[config.mk]
export PLATFORM = ihp-sg13g2
export DESIGN_NAME = spi_arbiter
export DESIGN_NICKNAME = d
export VERILOG_FILES = /design/src/rtl/spi_pkg.sv /design/src/rtl/spi_rr_picker.sv /design/src/rtl/spi_arbiter.sv
export SDC_FILE = /design/constraint.sdc
export NUM_CORES = 1
export LEC_CHECK = 0
export CORE_MARGIN = 25
export CORE_UTILIZATION = 50
export CTS_CLUSTER_SIZE = 8
export DETAILED_ROUTE_END_ITERATION = 16
export DONT_BUFFER_PORTS = 1
export PLACE_DENSITY = 0.68
export SYNTH_ARGS = -nofsm -noshare
export SYNTH_HDL_FRONTEND = slang
export SYNTH_SLANG_ARGS = --single-unit
[constraint.sdc]
create_clock -name i_clock -period 2.9 [get_ports i_clock]
set_input_delay 0.29 -clock i_clock [delete_from_list [all_inputs] [get_ports i_clock]]
set_output_delay 0.29 -clock i_clock [all_outputs]
set_load 0.01 [all_outputs]
[src/rtl/spi_pkg.sv]
// Shared types and helpers for the SPI arbiter slice: FSM states, default word width
// and the round-robin search used by the requester picker.
package spi_pkg;

    localparam int unsigned DEFAULT_SPI_DATA_WIDTH = 32;
    localparam int unsigned MAX_REQ                = 8;
    localparam int unsigned MAX_IDX_W              = 3;

    typedef enum logic [1:0] {
        IDLE,
        ACTIVE,
        RELEASE
    } arb_state_t;

    typedef struct packed {
        logic        valid;
        int unsigned idx;
    } rr_pick_t;

    // First set bit of req[0..n-1] searching upward from ptr, wrapping at n.
    function automatic rr_pick_t rr_select(input logic [MAX_REQ-1:0] req,
                                           input int unsigned        ptr,
                                           input int unsigned        n);
        rr_pick_t    pick;
        int unsigned j;
        pick = '0;
        for (int unsigned i = 0; i < MAX_REQ; i++) begin
            if (i < n && !pick.valid) begin
                j = (ptr + i) % n;
                if (req[j[MAX_IDX_W-1:0]]) begin
                    pick.valid = 1'b1;
                    pick.idx   = j;
                end
            end
        end
        return pick;
    endfunction

endpackage

[src/rtl/spi_rr_picker.sv]
// Round-robin requester picker: combinational search from a registered pointer that
// moves to one past the winner whenever a grant is taken.
module spi_rr_picker
    import spi_pkg::*;
#(
    parameter int unsigned NUM_REQ = 4
) (
    input  logic                       i_clock,
    input  logic                       i_reset,
    input  logic [NUM_REQ-1:0]         req,
    input  logic                       advance,
    output logic [$clog2(NUM_REQ)-1:0] idx,
    output logic                       valid
);

    localparam int unsigned IDX_W = $clog2(NUM_REQ);

    logic [IDX_W-1:0] ptr_q, ptr_d;
    rr_pick_t         pick;

    always_comb begin
        pick  = rr_select(MAX_REQ'(req), 32'(ptr_q), NUM_REQ);
        idx   = IDX_W'(pick.idx);
        valid = pick.valid;
        ptr_d = ptr_q;
        if (advance) begin
            ptr_d = (32'(idx) == NUM_REQ - 1) ? '0 : idx + 1'b1;
        end
    end

    always_ff @(posedge i_clock or negedge i_reset) begin
        if (!i_reset) begin
            ptr_q <= '0;
        end else begin
            ptr_q <= ptr_d;
        end
    end

endmodule

[src/rtl/spi_arbiter.sv]
// Shares one SPI master among NUM_REQ requesters, one whole transaction per grant,
// with a saturating watchdog that aborts a transaction whose done never comes.
module spi_arbiter
    import spi_pkg::*;
#(
    parameter int unsigned NUM_REQ        = 4,
    parameter int unsigned SPI_DATA_WIDTH = DEFAULT_SPI_DATA_WIDTH,
    parameter int unsigned TIMEOUT_CYCLES = 4096
) (
    input  logic                              i_clock,
    input  logic                              i_reset,
    input  logic [NUM_REQ-1:0]                i_req,
    input  logic [NUM_REQ*SPI_DATA_WIDTH-1:0] i_req_data,
    output logic [NUM_REQ-1:0]                o_gnt,
    output logic [NUM_REQ-1:0]                o_req_done,
    output logic [NUM_REQ-1:0]                o_req_err,
    output logic [SPI_DATA_WIDTH-1:0]         o_req_rdata,
    output logic                              o_spi_enable,
    output logic [SPI_DATA_WIDTH-1:0]         o_spi_data,
    input  logic                              i_spi_done,
    input  logic                              i_spi_busy,
    input  logic [SPI_DATA_WIDTH-1:0]         i_spi_data
);

    localparam int unsigned IDX_W    = $clog2(NUM_REQ);
    localparam int unsigned WD_W     = (TIMEOUT_CYCLES == 0) ? 1 : $clog2(TIMEOUT_CYCLES + 1);
    localparam int unsigned WD_LIMIT = (TIMEOUT_CYCLES == 0) ? 1 : TIMEOUT_CYCLES;
    localparam logic [WD_W-1:0] WD_MAX = WD_W'(WD_LIMIT);

    arb_state_t                state_q, state_d;
    logic [NUM_REQ-1:0]        gnt_q, gnt_d;
    logic [IDX_W-1:0]          owner_q, owner_d;
    logic [SPI_DATA_WIDTH-1:0] tx_q, tx_d;
    logic [SPI_DATA_WIDTH-1:0] rdata_q, rdata_d;
    logic                      en_q, en_d;
    logic [NUM_REQ-1:0]        done_q, done_d;
    logic [NUM_REQ-1:0]        err_q, err_d;
    logic [WD_W-1:0]           wd_q, wd_d;
    logic [IDX_W-1:0]          pick_idx;
    logic                      pick_valid;
    logic                      advance;
    logic                      timeout;

    spi_rr_picker #(
        .NUM_REQ (NUM_REQ)
    ) u_picker (
        .i_clock (i_clock),
        .i_reset (i_reset),
        .req     (i_req),
        .advance (advance),
        .idx     (pick_idx),
        .valid   (pick_valid)
    );

    // Counts only while ACTIVE and sticks at the limit instead of wrapping.
    always_comb begin
        wd_d = wd_q;
        if (state_q != ACTIVE) begin
            wd_d = '0;
        end else if (wd_q != WD_MAX) begin
            wd_d = wd_q + 1'b1;
        end
    end

    assign timeout = (TIMEOUT_CYCLES != 0) && (wd_q == WD_MAX);

    always_comb begin
        state_d = state_q;
        gnt_d   = gnt_q;
        owner_d = owner_q;
        tx_d    = tx_q;
        rdata_d = rdata_q;
        en_d    = en_q;
        done_d  = '0;
        err_d   = '0;
        advance = 1'b0;
        unique case (state_q)
            IDLE: begin
                if (pick_valid && !i_spi_busy) begin
                    advance         = 1'b1;
                    state_d         = ACTIVE;
                    owner_d         = pick_idx;
                    gnt_d           = '0;
                    gnt_d[pick_idx] = 1'b1;
                    tx_d            = i_req_data[32'(pick_idx) * SPI_DATA_WIDTH +: SPI_DATA_WIDTH];
                    en_d            = 1'b1;
                end
            end
            ACTIVE: begin
                // Done has priority over a watchdog expiry in the same cycle.
                if (i_spi_done) begin
                    state_d         = RELEASE;
                    gnt_d           = '0;
                    en_d            = 1'b0;
                    done_d[owner_q] = 1'b1;
                    rdata_d         = i_spi_data;
                end else if (timeout) begin
                    state_d        = RELEASE;
                    gnt_d          = '0;
                    en_d           = 1'b0;
                    err_d[owner_q] = 1'b1;
                end
            end
            RELEASE: begin
                state_d = IDLE;
            end
            default: begin
                state_d = IDLE;
            end
        endcase
    end

    always_ff @(posedge i_clock or negedge i_reset) begin
        if (!i_reset) begin
            state_q <= IDLE;
            gnt_q   <= '0;
            owner_q <= '0;
            tx_q    <= '0;
            rdata_q <= '0;
            en_q    <= 1'b0;
            done_q  <= '0;
            err_q   <= '0;
            wd_q    <= '0;
        end else begin
            state_q <= state_d;
            gnt_q   <= gnt_d;
            owner_q <= owner_d;
            tx_q    <= tx_d;
            rdata_q <= rdata_d;
            en_q    <= en_d;
            done_q  <= done_d;
            err_q   <= err_d;
            wd_q    <= wd_d;
        end
    end

    assign o_gnt        = gnt_q;
    assign o_req_done   = done_q;
    assign o_req_err    = err_q;
    assign o_req_rdata  = rdata_q;
    assign o_spi_enable = en_q;
    assign o_spi_data   = tx_q;

endmodule

; ---- Word level (Yosys, flattened, before mapping)
; Cells that the tools add are included.
; Widths: inputs -> output; s select.
[word_totals]
register_bits = 96
wordCells = 83
[op_classes]
addsub = 5
order_cmp = 8
n_eq_ne = 7
n_shift = 1
mux = 41
n_reduce_logical = 11
[ops]
columns = op, n
row1 = $mux 33, 7
row2 = $shiftx 128x8->32, 1
row3 = $mux 4, 8
row4 = $mux 13, 2
row5 = $lt 2x4->1 const B, 4
row6 = $add 13x1->13 const B, 1
row7 = $eq 13x13->1 const B, 1
row8 = $ne 13x13->1 const B, 1
row9 = $mux 1, 11
row10 = $bmux 1 s2, 4
row11 = $mux 2, 4
row12 = $pmux 4 s2, 1
row13 = $lt 2x3->1 const B, 2
row14 = $reduce_and 2->1, 3
row15 = $add 2x1->2 const B, 2
row16 = $add 2x2->2 const B, 2
row17 = $demux 1 s2, 2
row18 = $ge 2x1->1 const B, 2
row19 = $pmux 2 s2, 1
row20 = $reduce_bool 2->1, 2
row21 = $logic_and 1x1->1, 3
row22 = $ne 3x3->1 const B, 1
row23 = $reduce_and 3->1, 1
row24 = $eq 2x1->1 const B, 1
row25 = other kinds (6), 6

; ---- Logic depth before layout (Yosys ltp)
; Gate-level depths: netlist (run 1).
[depth]
ltp_word = 15
ltp_mapped = 9

; ---- By module
; A second synthesis (run 1) with hierarchy kept.
[hier_totals]
cells_unflattened = 332
hier_area_um2 = 8709.0
[modules_own_cells]
columns = module, instances, cells_per_inst, area_per_inst_um2
row1 = spi_arbiter, 1, 312, 8433.2
row2 = spi_rr_picker, 1, 20, 275.8

; ---- Least setup slack after synthesis (run 1)
; No wires, ideal clock.
[synth_timing]
path_type = in2reg
from = input port i_req[2]
to = register tx_q[10], in the netlist o_spi_data[10]
setup_time_ns = 0.127
arrival_time_ns = 1.035
t_required_ns = 2.773
slack_ns = 1.738
stages = 9
path_buffers = 4
cell_sequence = buf_8 -> or2_1 -> and3_1 -> buf_2 -> buf_8 -> buf_2 -> and3_1 -> o21ai_1 -> a22oi_1
[synth_between]
elab_chain_cells = 10
word_cells_on_any_way = 18
classes_between = shift (1) / mux (15) / reduce/logical (2)
[synth_rtl]
columns = element, line_no
row1 = from (decl), spi_arbiter.sv:12  ; input logic [NUM_REQ-1:0] i_req,
row2 = $bmux 1 s2, spi_pkg.sv:30  ; if (req[j[MAX_IDX_W-1:0]]) begin
row3 = $mux 1 (not written as such), spi_pkg.sv:30
row4 = $mux 33 (2 in series), spi_pkg.sv:30
row5 = $mux 33, spi_pkg.sv:28  ; if (i < n && !pick.valid) begin
row6 = $mux 33, spi_pkg.sv:30
row7 = $mux 33, spi_pkg.sv:28
row8 = $mux 33, spi_pkg.sv:30
row9 = $mux 33 (*), spi_pkg.sv:28
row10 = $shiftx 128x8->32, spi_arbiter.sv:85  ; tx_d = i_req_data[32'(pick_idx) * SPI_DATA_WIDTH +: SPI_DATA_WIDTH];
row11 = to (signal assigned), spi_arbiter.sv:128  ; tx_q <= tx_d;
row12 = to (decl), spi_arbiter.sv:33  ; logic [SPI_DATA_WIDTH-1:0] tx_q, tx_d;
; Mark *: on every way between the ends. The rest lies on a longest branch, timed or not. The select of a mux whose other input is x is not followed.
; A chain may end at the register's enable or synchronous reset.

; ---- Final worst setup path (run 1)
[layout_timing]
from = register u_picker.ptr_q[1]
to = register tx_q[16], in the netlist o_spi_data[16]
[layout_between]
elab_chain_cells = 10
word_cells_on_any_way = 21
classes_between = add/sub (3) / shift (1) / mux (15) / reduce/logical (2)
[layout_rtl]
columns = element, line_no
row1 = from (decl), spi_rr_picker.sv:18  ; logic [IDX_W-1:0] ptr_q, ptr_d;
row2 = from (signal assigned), spi_rr_picker.sv:35  ; ptr_q <= ptr_d;
row3 = $add 2x1->2 / $bmux 1 s2 (equally long branches), "spi_pkg.sv:29, spi_pkg.sv:30"
row4 = $bmux 1 s2 / $mux 1 (equally long branches), spi_pkg.sv:30
row5 = $mux 1 (not written as such) / $mux 33 (equally long branches), spi_pkg.sv:30
row6 = $mux 33, spi_pkg.sv:30
row7 = $mux 33, spi_pkg.sv:28
row8 = $mux 33, spi_pkg.sv:30
row9 = $mux 33, spi_pkg.sv:28
row10 = $mux 33, spi_pkg.sv:30
row11 = $mux 33 (*), spi_pkg.sv:28
row12 = $shiftx 128x8->32, spi_arbiter.sv:85
; Marked as above.

==> results list, run 1 <==
* Number of vias per cell: 7.13
- The worst setup path is of the reg -> reg kind.
- From synthesis to final layout, the design area changed by 0.504%.
* Final antenna-violating net count: 0
* Area fraction of the dominant cell type after synthesis: 0.502
- In this run the cell area of the synthesized design comes to 9370 um2.
- Summing all placed instances gives a cell area of 9020 um2.
* Largest fanout on the critical path: 8
- Sequential fraction of design power: 0.636
- Final setup viols: 0
- The worst register-to-register path begins at u_picker.ptr_q[1]$_DFFE_PN0P_.
- The first global-routing pass estimated 32.5 mm of wire.
- Highest cell delay on the worst timing path: 230 ps
- In this run the power spent charging and discharging nets is 1.21 mW.
- The worst hold path belongs to the class in -> async.
* Final hold violation count: 0
- Worst relative slew slack: 0.824
* Sinks on the clock net: 96
- Global routing finished with a remaining overflow of 0.
* CP endpoint kind: flop
- Number of distinct library cells after synthesis: 30
- Number of global-route vias before repair: 4,018
- Across every metal layer, demand over resource in global routing totals 0.0874.
* Required time reported for the critical path endpoint: 3100 ps
- In this run, the number of DRC markers left after iteration 0 of detailed routing was 331.
* Number of standard cells after synthesis: 525
- The number of clock buffers added by TritonCTS is 17.
- Die height: 187 um
- Synth top cells by count: sg13g2_dfrbpq_1, sg13g2_inv_1, sg13g2_o21ai_1, sg13g2_and3_1, sg13g2_a21oi_1
* Upper clock frequency limit: 586 MHz
* Number of diodes: 0
- Setup repair after global routing left no endpoint under its margin.
* Total via count after detailed routing: 3,864
- Pins over their fanout limit: 1
- Largest net degree at the start of global routing: 97
- Worst clock skew: 4.78 ps
- Post-DP HPWL: 19.0 mm
- First-pass iteration count of the detailed router: 4
- Core Area: 18,000 um2
- Of the total power, combinational logic draws 0.201.
* Port-buffer cells: 0
* Worst Reg-to-Reg Cells: 9
- The initial antenna violation count came to 0.
* Average wire length per cell after detail routing: 42.3 um
- Clock-pin slew on the worst setup and hold paths: 40 ps
- After synthesis, the mean cell area works out to 17.8 um2.
- Of the cells placed in the final design, the portion with a size suffix greater than 1 is 0.0406.
- For the pin with the worst max-slew slack, the measured transition is 442 ps.
- Crit path time final: 1710 ps
- Final estimated routing congestion in global placement: 0.616
- Cell at the root of the clock tree: sg13g2_buf_4
- Post-CTS Hold Fix Bufs: 0
* Cell with the most instances after synthesis: sg13g2_dfrbpq_1
- TritonCTS built the clock tree.
- Die X: 187 um
- Data arrives at the worst endpoint at 1910 ps.
- With fillers left out, the area of the finished cells amounts to 9410 um2.
- In the routed design, unresolved DRC markers number 0.
- Number of buffers inserted to repair setup after CTS: 0
* TNS Setup: 0 ps
- Ordered list of cells on the worst path: buf_1 > nand2b_1 > and3_1 > buf_1 > buf_1 > buf_1 > and3_1 > o21ai_1 > a22oi_1
- The final reports fail on fanout limit.
- Minimum setup slack among reg-to-reg paths: 1190 ps
- At the end of the flow, the number of nets in the layout was 712.
- Boundary Pins: 245
- The floorplan has 35 rows.
- Insertion delay to the later sink of the worst-skew pair: 330 ps
- WP buf/inv: 4
- Starting Density: 0.519
- The slowest stage of the critical path belongs to the cell sg13g2_and3_1.
- VDD sags by at most 4150 uV.
- Total number of tap cells: 0
- Max H-tree Level: 4
* Leading post-synthesis cells by cell area: sg13g2_dfrbpq_1, sg13g2_mux2_1, sg13g2_and3_1
- Area enclosed by the die boundary: 34,900 um2
- Of the available clock period, the critical path in the final layout requires 0.589.
* Worst slack at placement: 1210 ps
* Internal power: 3.30 mW
* Static leakage: 586 nW
- Clock share of power: 0.163
* Pwr/cell area: 479 nW/um2
- Final Core Density: 0.522
- The run finished, with violations left.
- Cell type contributing the most total cell area after synthesis: sg13g2_dfrbpq_1
* Number of warnings issued by yosys: 1
* Startpoint type of the worst setup path: flop
* Final worst hold slack: 63.8 ps
* Most used cell along the critical path: sg13g2_buf_1
- Top Family by Delay on Critical Path: buffers and inverters
* Final setup slack of the worst path: 1190 ps
- Post_cts resized: 0
* Synth Flop Type: sg13g2_dfrbpq_1
* Post-synth net total: 693
* Clock Tree Buf Depth: 2
- Of the synthesized area, sequential elements account for 0.502.
* Final Max Slew Viols: 0
- Of the total power, the share spent switching nets is 0.268.
- The endpoint identified for the worst register-to-register timing path is o_spi_data[16]$_DFFE_PN0P_.
- In this run, synthesis produced a sequential element count of 96.
- Max-cap violations in this run came to 0.
* Wire length reported by the detailed router: 22.9 mm
## power by group through the flow
stage                     Combinational, mW  Sequential (mW)  Clock, mW
after global placement                0.872             2.91          0
after detailed placement              0.905             2.91          0
after global routing                   1.02             2.93      0.797
final                                 0.907             2.87      0.734
after floorplan                       0.836             2.73          0
after CTS                             0.905             2.90      0.748
## cells by family after synthesis
logic type | synth area share
AND/OR/NAND/NOR | 0.115
flip-flops | 0.502
AO/OA/AOI/OAI | 0.181
multiplexers | 0.0639
XOR/XNOR | 0.0186
buffers and inverters | 0.120
## layout make-up
| cell class | count | area, um2 |
|---|---|---|
| clock buffer | 17 | 392 |
| multi-input combinational | 303 | 3540 |
| timing repair buffer | 50 | 363 |
| sequential | 96 | 4700 |
| inverter | 76 | 414 |
| fill | 1006 | 8620 |
## registers in the layout, indices dropped and copies added (netlist names), 4 cells and up
name / cells
o_req_rdata: 32
o_req_done: 4
o_gnt: 4
wd_q: 13
o_req_err: 4
o_spi_data: 32
## per-stage QoR
| step | instances | total power [mW] |
|---|---|---|
| finish | 542 | 4.51 |
| global route | 542 | 4.75 |
| CTS | 542 | 4.55 |
| detailed placement | 525 | 3.82 |
| global placement | 525 | 3.78 |
| floorplan | 525 | 3.56 |
## cell usage in the layout, fill, tap and decap left out, types with 8 or more instances in the layout
master           netlist  routed
sg13g2_nor2_1         19      19
sg13g2_a221oi_1       32      32
sg13g2_inv_1          76      76
sg13g2_buf_8          13      16
sg13g2_a21oi_1        37      37
sg13g2_a21o_1         10      10
sg13g2_buf_1           6      50
sg13g2_nand3_1         8       8
sg13g2_a22oi_1        33      33
sg13g2_dfrbpq_1       96      96
sg13g2_mux2_1         33      33
sg13g2_and3_1         38      38
sg13g2_xor2_1          8       8
sg13g2_o21ai_1        42      42
## routing by layer
layer | vias to the layer above | GRT usage | wire (um)
Metal1 | 1959 | - | -
Metal2 | 1803 | 0.206 | 11200
Metal3 | 98 | 0.149 | 11100
Metal4 | 4 | 0 | 639
Metal5 | - | 0 | 43
## worst max path at each step
stage,from,end,slack (ps),depth (start not counted)
global route,u_picker.ptr_q[1]$_DFFE_PN0P_,o_spi_data[16]$_DFFE_PN0P_,1030,9
CTS,u_picker.ptr_q[1]$_DFFE_PN0P_,o_spi_data[13]$_DFFE_PN0P_,1200,9
global placement,u_picker.ptr_q[1]$_DFFE_PN0P_,o_spi_data[12]$_DFFE_PN0P_,1260,9
finish,u_picker.ptr_q[1]$_DFFE_PN0P_,o_spi_data[16]$_DFFE_PN0P_,1190,9
detailed placement,u_picker.ptr_q[1]$_DFFE_PN0P_,o_spi_data[12]$_DFFE_PN0P_,1210,9
floorplan,i_req[2],o_spi_data[10]$_DFFE_PN0P_,1740,9
## worst register-to-register path: stages, from the launching register on
cell and delay, ps:
sg13g2_dfrbpq_1 220, sg13g2_buf_1 160, sg13g2_nand2b_1 100, sg13g2_and3_1 230, sg13g2_buf_1 180, sg13g2_buf_1 180, sg13g2_buf_1 190, sg13g2_and3_1 160
sg13g2_o21ai_1 70, sg13g2_a22oi_1 90
(Power assumes the default switching activity.)
==> run 2, diff against run 1 <==
--- a/config.mk
+++ b/config.mk
@@ -5,12 +5,13 @@
 export SDC_FILE = /design/constraint.sdc
 export NUM_CORES = 1
 export LEC_CHECK = 0
+export ABC_AREA = 1
 export CORE_MARGIN = 25
 export CORE_UTILIZATION = 50
 export CTS_CLUSTER_SIZE = 8
 export DETAILED_ROUTE_END_ITERATION = 16
 export DONT_BUFFER_PORTS = 1
-export PLACE_DENSITY = 0.68
+export PLACE_DENSITY = 0.67
 export SYNTH_ARGS = -nofsm -noshare
 export SYNTH_HDL_FRONTEND = slang
 export SYNTH_SLANG_ARGS = --single-unit
==> constraint.sdc (replaced) <==
create_clock -name i_clock -period 1.8 [get_ports i_clock]
set_input_delay 0.18 -clock i_clock [delete_from_list [all_inputs] [get_ports i_clock]]
set_output_delay 0.18 -clock i_clock [all_outputs]
set_load 0.01 [all_outputs]
==> results list, run 2 <==
* Largest net degree at the start of global routing: 97 (unchanged)
* Number of warnings issued by yosys: 1 (unchanged)
- The maximum clock frequency was 615 MHz (+4.9%).
- Number of vias per cell: 6.54 (-8.3%)
- Final estimated routing congestion in global placement: 0.634 (+2.8%)
* Placement Rows: 36 (+2.9%)
- The sum of overflow across all layers after global routing is 0 (unchanged).
- First-pass iteration count of the detailed router: 4 (unchanged)
- The flow ran to the end, but the final reports show violations.
* Layout cell share with drive strength beyond 1: 0.182 (+0.142)
- Clock-pin slew on the worst setup and hold paths: 40 ps (about the same)
- Max H-tree Level: 4 (unchanged)
- The pre-CTS worst setup slack was 48.6 ps (-1160 ps).
- Final std cell area, no fill: 10,600 um2 (+12%)
- The tree is rooted in a sg13g2_buf_4.
- The number of endpoints failing setup at the final stage came to 0 (unchanged).
- Final worst hold slack: -33.0 ps (-96.7 ps)
- Number of synthesized register bits: 96 (unchanged)
* Average wire length per cell after detail routing: 37.0 um (-13%)
- Wire length reported by the detailed router: 23.8 mm (+3.5%)
- The worst setup path is of the reg -> reg kind.
- Most frequent cells in the layout: sg13g2_dfrbpq_1, sg13g2_nand3_1, sg13g2_nor2b_1
- The accumulated negative setup slack came to 0 ps (unchanged).
- Number of distinct library cells after synthesis: 29 (-3.3%)
- Antenna violations before repair: 0 (unchanged)
* Worst relative slew slack: 0.882 (+0.0579)
* Number of diodes: 0 (unchanged)
- The min-delay analysis places its worst path in the category in -> async.
- Clock tree from TritonCTS: built
- Wire length on Metal2: 10.9 mm (-3.0%)
- Pins over their fanout limit: 1 (unchanged)
- Global-route wire length before repair: 34.6 mm (+6.5%)
- Clock Tree Buf Depth: 2 (unchanged)
- The synthesized design spends more area on one cell type than any other, namely sg13g2_dfrbpq_1.
- Ranked by instance count, the synthesized netlist is headed by sg13g2_dfrbpq_1, sg13g2_nand3_1, sg13g2_nor2b_1, sg13g2_nand2b_1.
* Share of the cycle needed by the critical path after routing: 0.904 (+0.315)
- The height of the die is 188 um (+0.52%).
* Leading post-synthesis cells by cell area: sg13g2_dfrbpq_1, sg13g2_nand3_1, sg13g2_mux2_1
* Synth Flop Type: sg13g2_dfrbpq_1
- Required time reported for the critical path endpoint: 2020 ps (-1080 ps)
- The number of I/O pins is 245 (unchanged).
- The clock buffer count from CTS was 17 (unchanged).
- Synthesized area divided by synthesized cell count: 16.8 um2 (-6.1%)
- The arrival time of data at the critical path endpoint was 1850 ps (-60 ps).
- The source-to-sink clock delay at the later pin of the worst-skew pair came to 340 ps (about the same).
- The number of global-route vias before repair came to 4,418 (+10%).
* CP endpoint kind: flop
- The number of tapcells came to 0 (unchanged).
* Post-DP HPWL: 19.1 mm (+0.54%)
- Number of standard cells after synthesis: 567 (+8.0%)
- The effective utilization at floorplan is 0.508 (-0.0109).
* Area fraction of the dominant cell type after synthesis: 0.495 (-0.00707)
- The final reports fail on hold timing, fanout limit.
* Number of remaining DRC errors: 0 (unchanged)
* Sinks on the clock net: 96 (unchanged)
* Total via count after detailed routing: 4,199 (+8.7%)
- Most frequent standard cell in the layout excluding fill and tap cells: sg13g2_dfrbpq_1
- Final Max Slew Viols: 0 (unchanged)
- Startpoint type of the worst setup path: flop
* Number of DRC markers in iteration 0: 254 (-23%)
- The core box area was 18,700 um2 (+3.6%).
* Number of max-capacitance violations reported: 0 (unchanged)
- Area of placed instances: 9580 um2 (+6.2%)
- Final hold violation count: 89 (+89)
- Combined area of all synthesized cells: 9500 um2 (+1.4%)
- The total track usage came to 0.0884 (+0.00101).
* Final setup slack of the worst path: 173 ps (-1020 ps)
- The highest fanout seen on the critical path is 8 (unchanged).
- The clock period minus worst slack is 1630 ps (-80.0 ps).
* Unrepaired setup endpoints after global routing: yes
* Number of nets in the finished design: 812 (+14%)
- The net count of the mapped netlist came to 735 (+6.1%).
- The total length of routed Metal3 wires is 12.4 mm (+12%).
* Least-Margin Pin Slew: 297 ps (-145 ps)
- The die footprint came to 35,300 um2 (+1.0%).
* Die X: 188 um (+0.52%)
- Part of the Yosys area used for sequential elements: 0.495 (-0.00707)
- Worst clock skew: 6.47 ps (+1.69 ps)
* Port-buffer cells: 0 (unchanged)
* Final antenna-violating net count: 0 (unchanged)
- The length of routed Metal4 wiring came to 475 um (-26%).
* Area Overhead vs Synth: 11.3%
- Cell with the most instances after synthesis: sg13g2_dfrbpq_1
run 2: final timing paths:
kind	end	from	slack, ps	cells after the start
min	o_spi_data[23]$_DFFE_PN0P_	i_reset	-30	0
max	o_spi_data[9]$_DFFE_PN0P_	u_picker.ptr_q[0]$_DFFE_PN0P_	170	16
min in group i_clock	o_spi_data[2]$_DFFE_PN0P_	i_req_data[34]	50	4
min reg2reg	wd_q[0]$_DFFE_PN0P_	wd_q[0]$_DFFE_PN0P_	270	1
max in group asynchronous	o_spi_data[17]$_DFFE_PN0P_	i_reset	1330	1
max reg2reg	o_spi_data[9]$_DFFE_PN0P_	u_picker.ptr_q[0]$_DFFE_PN0P_	170	16
run 2: cell families (layout without fill, tap and decap cells):
family	Yosys count	in the layout	synth area share
AND/OR/NAND/NOR	339	339	0.335
flip-flops	96	96	0.495
buffers and inverters	57	132	0.0586
AO/OA/AOI/OAI	40	40	0.0458
multiplexers	32	32	0.0611
XOR/XNOR	3	3	0.00458
run 2: worst max-delay path: stages (launching register included):
cell and delay (ps):
sg13g2_dfrbpq_2 270, sg13g2_inv_8 50, sg13g2_nor2_2 80, sg13g2_nor2_2 50
sg13g2_nor2_2 70, sg13g2_inv_2 40, sg13g2_nor2_2 70, sg13g2_nand2_2 50
sg13g2_nand2_2 80, sg13g2_nand2_2 120, sg13g2_nor2_2 100, sg13g2_buf_2 160
sg13g2_buf_1 160, sg13g2_nand2_1 70, sg13g2_nand3_1 50, sg13g2_nor2b_1 50
sg13g2_nor2b_2 40
run 2: final cells by class:
type,count,area (um2)
multi-input combinational,414,4240
clock buffer,17,392
sequential,96,4700
inverter,20,125
fill,964,8110
timing repair buffer,95,1110
run 2: repair_timing:
action,4_1_cts,5_1_grt
endpoints found under the hold margin,33,8
gates resized for setup,0,4
setup buffers,0,0
hold buffers,33,3
endpoints found under the setup margin,0,36
run 2: routing by layer:
| layer | part of all wire | track usage | vias up |
|---|---|---|---|
| Metal1 | - | - | 2135 |
| Metal2 | 0.46 | 0.192 | 1970 |
| Metal3 | 0.52 | 0.163 | 94 |
| Metal4 | 0.020 | 0.000867 | 0 |
| Metal5 | 0 | 0 | - |
run 2: per-stage QoR:
step | cells | hold WS (ps) | utilization
2_1_floorplan | 567 | 245 | -
3_3_place_gp | 589 | 259 | 0.513
3_5_place_dp | 589 | 261 | 0.513
4_1_cts | 639 | 0.891 | 0.563
5_1_grt | 642 | 16.1 | 0.566
6_report | 642 | -33.0 | 0.566
Power of run 2 is not shown: default switching activity piles up to over one toggle a cycle in this logic, so the estimate is an artifact.
==> run 3, diff against run 2 <==
--- a/config.mk
+++ b/config.mk
@@ -5,13 +5,13 @@
 export SDC_FILE = /design/constraint.sdc
 export NUM_CORES = 1
 export LEC_CHECK = 0
-export ABC_AREA = 1
+export ABC_AREA = 0
 export CORE_MARGIN = 25
 export CORE_UTILIZATION = 50
 export CTS_CLUSTER_SIZE = 8
 export DETAILED_ROUTE_END_ITERATION = 16
 export DONT_BUFFER_PORTS = 1
-export PLACE_DENSITY = 0.67
+export PLACE_DENSITY = 0.68
 export SYNTH_ARGS = -nofsm -noshare
 export SYNTH_HDL_FRONTEND = slang
 export SYNTH_SLANG_ARGS = --single-unit
==> results list, run 3 (synthesized netlist as in run 1, its figures left out) <==
* Run status: finished with violations
* Failing checks: hold timing, fanout limit
- The max-slew violation count is 0 (unchanged).
- Core Area: 18,000 um2 (-3.5%)
- The vias after detailed routing is 4,133 (-1.6%).
* Post-CTS Hold Fix Bufs: 34 (+3.0%)
- Worst relative slew slack: 0.829 (-0.0527)
- Highest cell delay on the worst timing path: 350 ps (+80 ps)
- The sum of overflow across all layers after global routing came to 0 (unchanged).
* Area enclosed by the die boundary: 34,900 um2 (-1.0%)
- The DRC violation count after routing was 0 (unchanged).
- The number of port buffers came to 0 (unchanged).
- TNS Setup: 0 ps (unchanged)
- Number of global-route vias before repair: 4,219 (-4.5%)
- Num CTS Buffers: 17 (unchanged)
- Slowest cell on crit path: sg13g2_a21oi_1
* Insertion delay to the later sink of the worst-skew pair: 330 ps (about the same)
* Cell at the root of the clock tree: sg13g2_buf_4
* Final std cell area, no fill: 10,100 um2 (-4.2%)
- In the layout the commonest cells are sg13g2_dfrbpq_1, sg13g2_inv_1, sg13g2_buf_1.
- Antenna violations before repair: 0 (unchanged)
* Final setup slack of the worst path: 291 ps (+118 ps)
* Max H-tree Level: 4 (unchanged)
* Number of vias per cell: 7.02 (+7.3%)
- The worst-case clock buffer depth is 2 (unchanged).
* Least-Margin Pin Slew: 429 ps (+132 ps)
* Final setup viols: 0 (unchanged)
- The tightest hold margin is -35.7 ps (-2.78 ps).
- Area Overhead vs Synth: 8.06%
- Final estimated routing congestion in global placement: 0.618 (-2.5%)
* Placement Rows: 35 (-2.8%)
* Share of the cycle needed by the critical path after routing: 0.839 (-0.0654)
- IR analysis of the VDD net gives a maximum drop of 8770 uV.
- Worst slack at placement: 287 ps (+239 ps)
- The instance count after placement with tap cells included came to 536 (-9.0%).
* Post-DP HPWL: 18.9 mm (-1.2%)
- STA classifies the critical path endpoint as a flop.
- Startpoint type of the worst setup path: flop
* Number of diodes: 0 (unchanged)
- The number of I/O pins was 245 (unchanged).
- The analysis attributes to cell leakage a power of 559 nW.
- The count of maximum capacitance violations came to 0 (unchanged).
* Largest fanout on the critical path: 8 (unchanged)
* Pwr/cell area: 732 nW/um2
* Data arrival time of the worst path: 1710 ps (-140 ps)
- Metal2 Usage GRT: 0.212 (+0.0197)
- Number of nets in the finished design: 759 (-6.5%)
* Clock tree from TritonCTS: built
- Crit path time final: 1510 ps (-118 ps)
* Count of non-filler cells in the finished layout: 589 (-8.3%)
- The maximum clock frequency was 663 MHz (+7.8%).
- The cell area after placement is 9140 um2 (-4.6%).
* Post_cts resized: 0 (unchanged)
- The length of the first detailed-routing pass in iterations was 5 (+1).
- The number of tapcells is 0 (unchanged).
- Final antenna-violating net count: 0 (unchanged)
- The effective utilization at floorplan came to 0.519 (+0.0109).
- Power comes to 7.41 mW.
- Die height: 187 um (-0.51%)
- The min-delay analysis places its worst path in the category in -> async.
* Required time reported for the critical path endpoint: 2000 ps (-20 ps)
- The final setup skew was 3.06 ps (-3.41 ps).
- GRT Metal4 Usage: 0 (-0.000867)
- The global routing stage identified its most utilized layer as Metal2.
- The share of layout cells above drive strength 1 is 0.0509 (-0.131).
- The clock-pin slew reported for the worst setup and hold paths after clock tree synthesis came to 40 ps (about the same).
* Sinks on the clock net: 96 (unchanged)
* Wire length reported by the detailed router: 23.6 mm (-0.61%)
* Most frequent standard cell in the layout excluding fill and tap cells: sg13g2_dfrbpq_1
- Total Routing Usage GR: 0.0891 (+0.000672)
- Final Core Density: 0.561 (-0.00459)
- Number of buffers inserted to repair setup after CTS: 0 (unchanged)
* Die X: 187 um (-0.51%)
- The count of final hold-check violations came to 93 (+4.5%).
- Average wire length per cell after detail routing: 40.1 um (+8.3%)
- WS Path Type: reg -> reg
- The fraction of Metal3 tracks used by global routing is 0.151 (-0.0121).
- Setup repair after global routing left no endpoint under its margin.
* Largest net degree at the start of global routing: 97 (unchanged)
* Pins over their fanout limit: 1 (unchanged)
- Number of DRC markers in iteration 0: 304 (+20%)
- Global-route wire length before repair: 33.4 mm (-3.5%)
- The signal on the critical path passes through buf_1 > nor2b_1 > a21oi_1 > a21oi_1 > buf_1 > a221oi_1 > a22oi_1.
==> run 3: cell types whose count changed in the layout (fill, tap and decap cells not counted), moves of 31 or more <==
cell	delta
sg13g2_nand3_1	-81
sg13g2_inv_1	+59
sg13g2_nor2b_1	-47
sg13g2_and3_1	+38
sg13g2_o21ai_1	+38
sg13g2_a22oi_1	+33
sg13g2_a221oi_1	+32
sg13g2_nand2b_1	-31
==> run 3: area by class of cell <==
class | instances | area [um2]
fill | 949 | 7910
sequential | 96 | 4700
multi-input combinational | 303 | 3540
timing repair buffer | 97 | 1070
inverter | 76 | 414
clock buffer | 17 | 392
==> run 3: critical path, delay by kind of cell (launching register included) <==
family                 cells  cell delay, ps
AO/OA/AOI/OAI              4             620
buffers and inverters      2             380
flip-flops                 1             200
AND/OR/NAND/NOR            1             170
==> run 3: path summary, 6_finish.rpt <==
kind	from	end	slack [ps]	cells after the start
min in group i_clock	i_req_data[101]	o_spi_data[5]$_DFFE_PN0P_	20	2
min	i_reset	o_spi_data[2]$_DFFE_PN0P_	-40	0
max reg2reg	u_picker.ptr_q[1]$_DFFE_PN0P_	o_spi_data[8]$_DFFE_PN0P_	290	7
min reg2reg	owner_q[0]$_DFFE_PN0P_	o_req_done[2]$_DFF_PN0_	310	1
max in group asynchronous	i_reset	o_spi_data[4]$_DFFE_PN0P_	1430	1
max	u_picker.ptr_q[1]$_DFFE_PN0P_	o_spi_data[8]$_DFFE_PN0P_	290	7
==> run 3: per-layer routing <==
metal,up-vias,wire length (um)
Metal1,2052,-
Metal2,1974,11600
Metal3,105,11400
Metal4,2,586
Metal5,-,14
==> run 3: power breakdown <==
group          internal (mW)  switching, mW
clock                  0.670          0.510
combinational          0.743          0.850
sequential              3.99          0.645
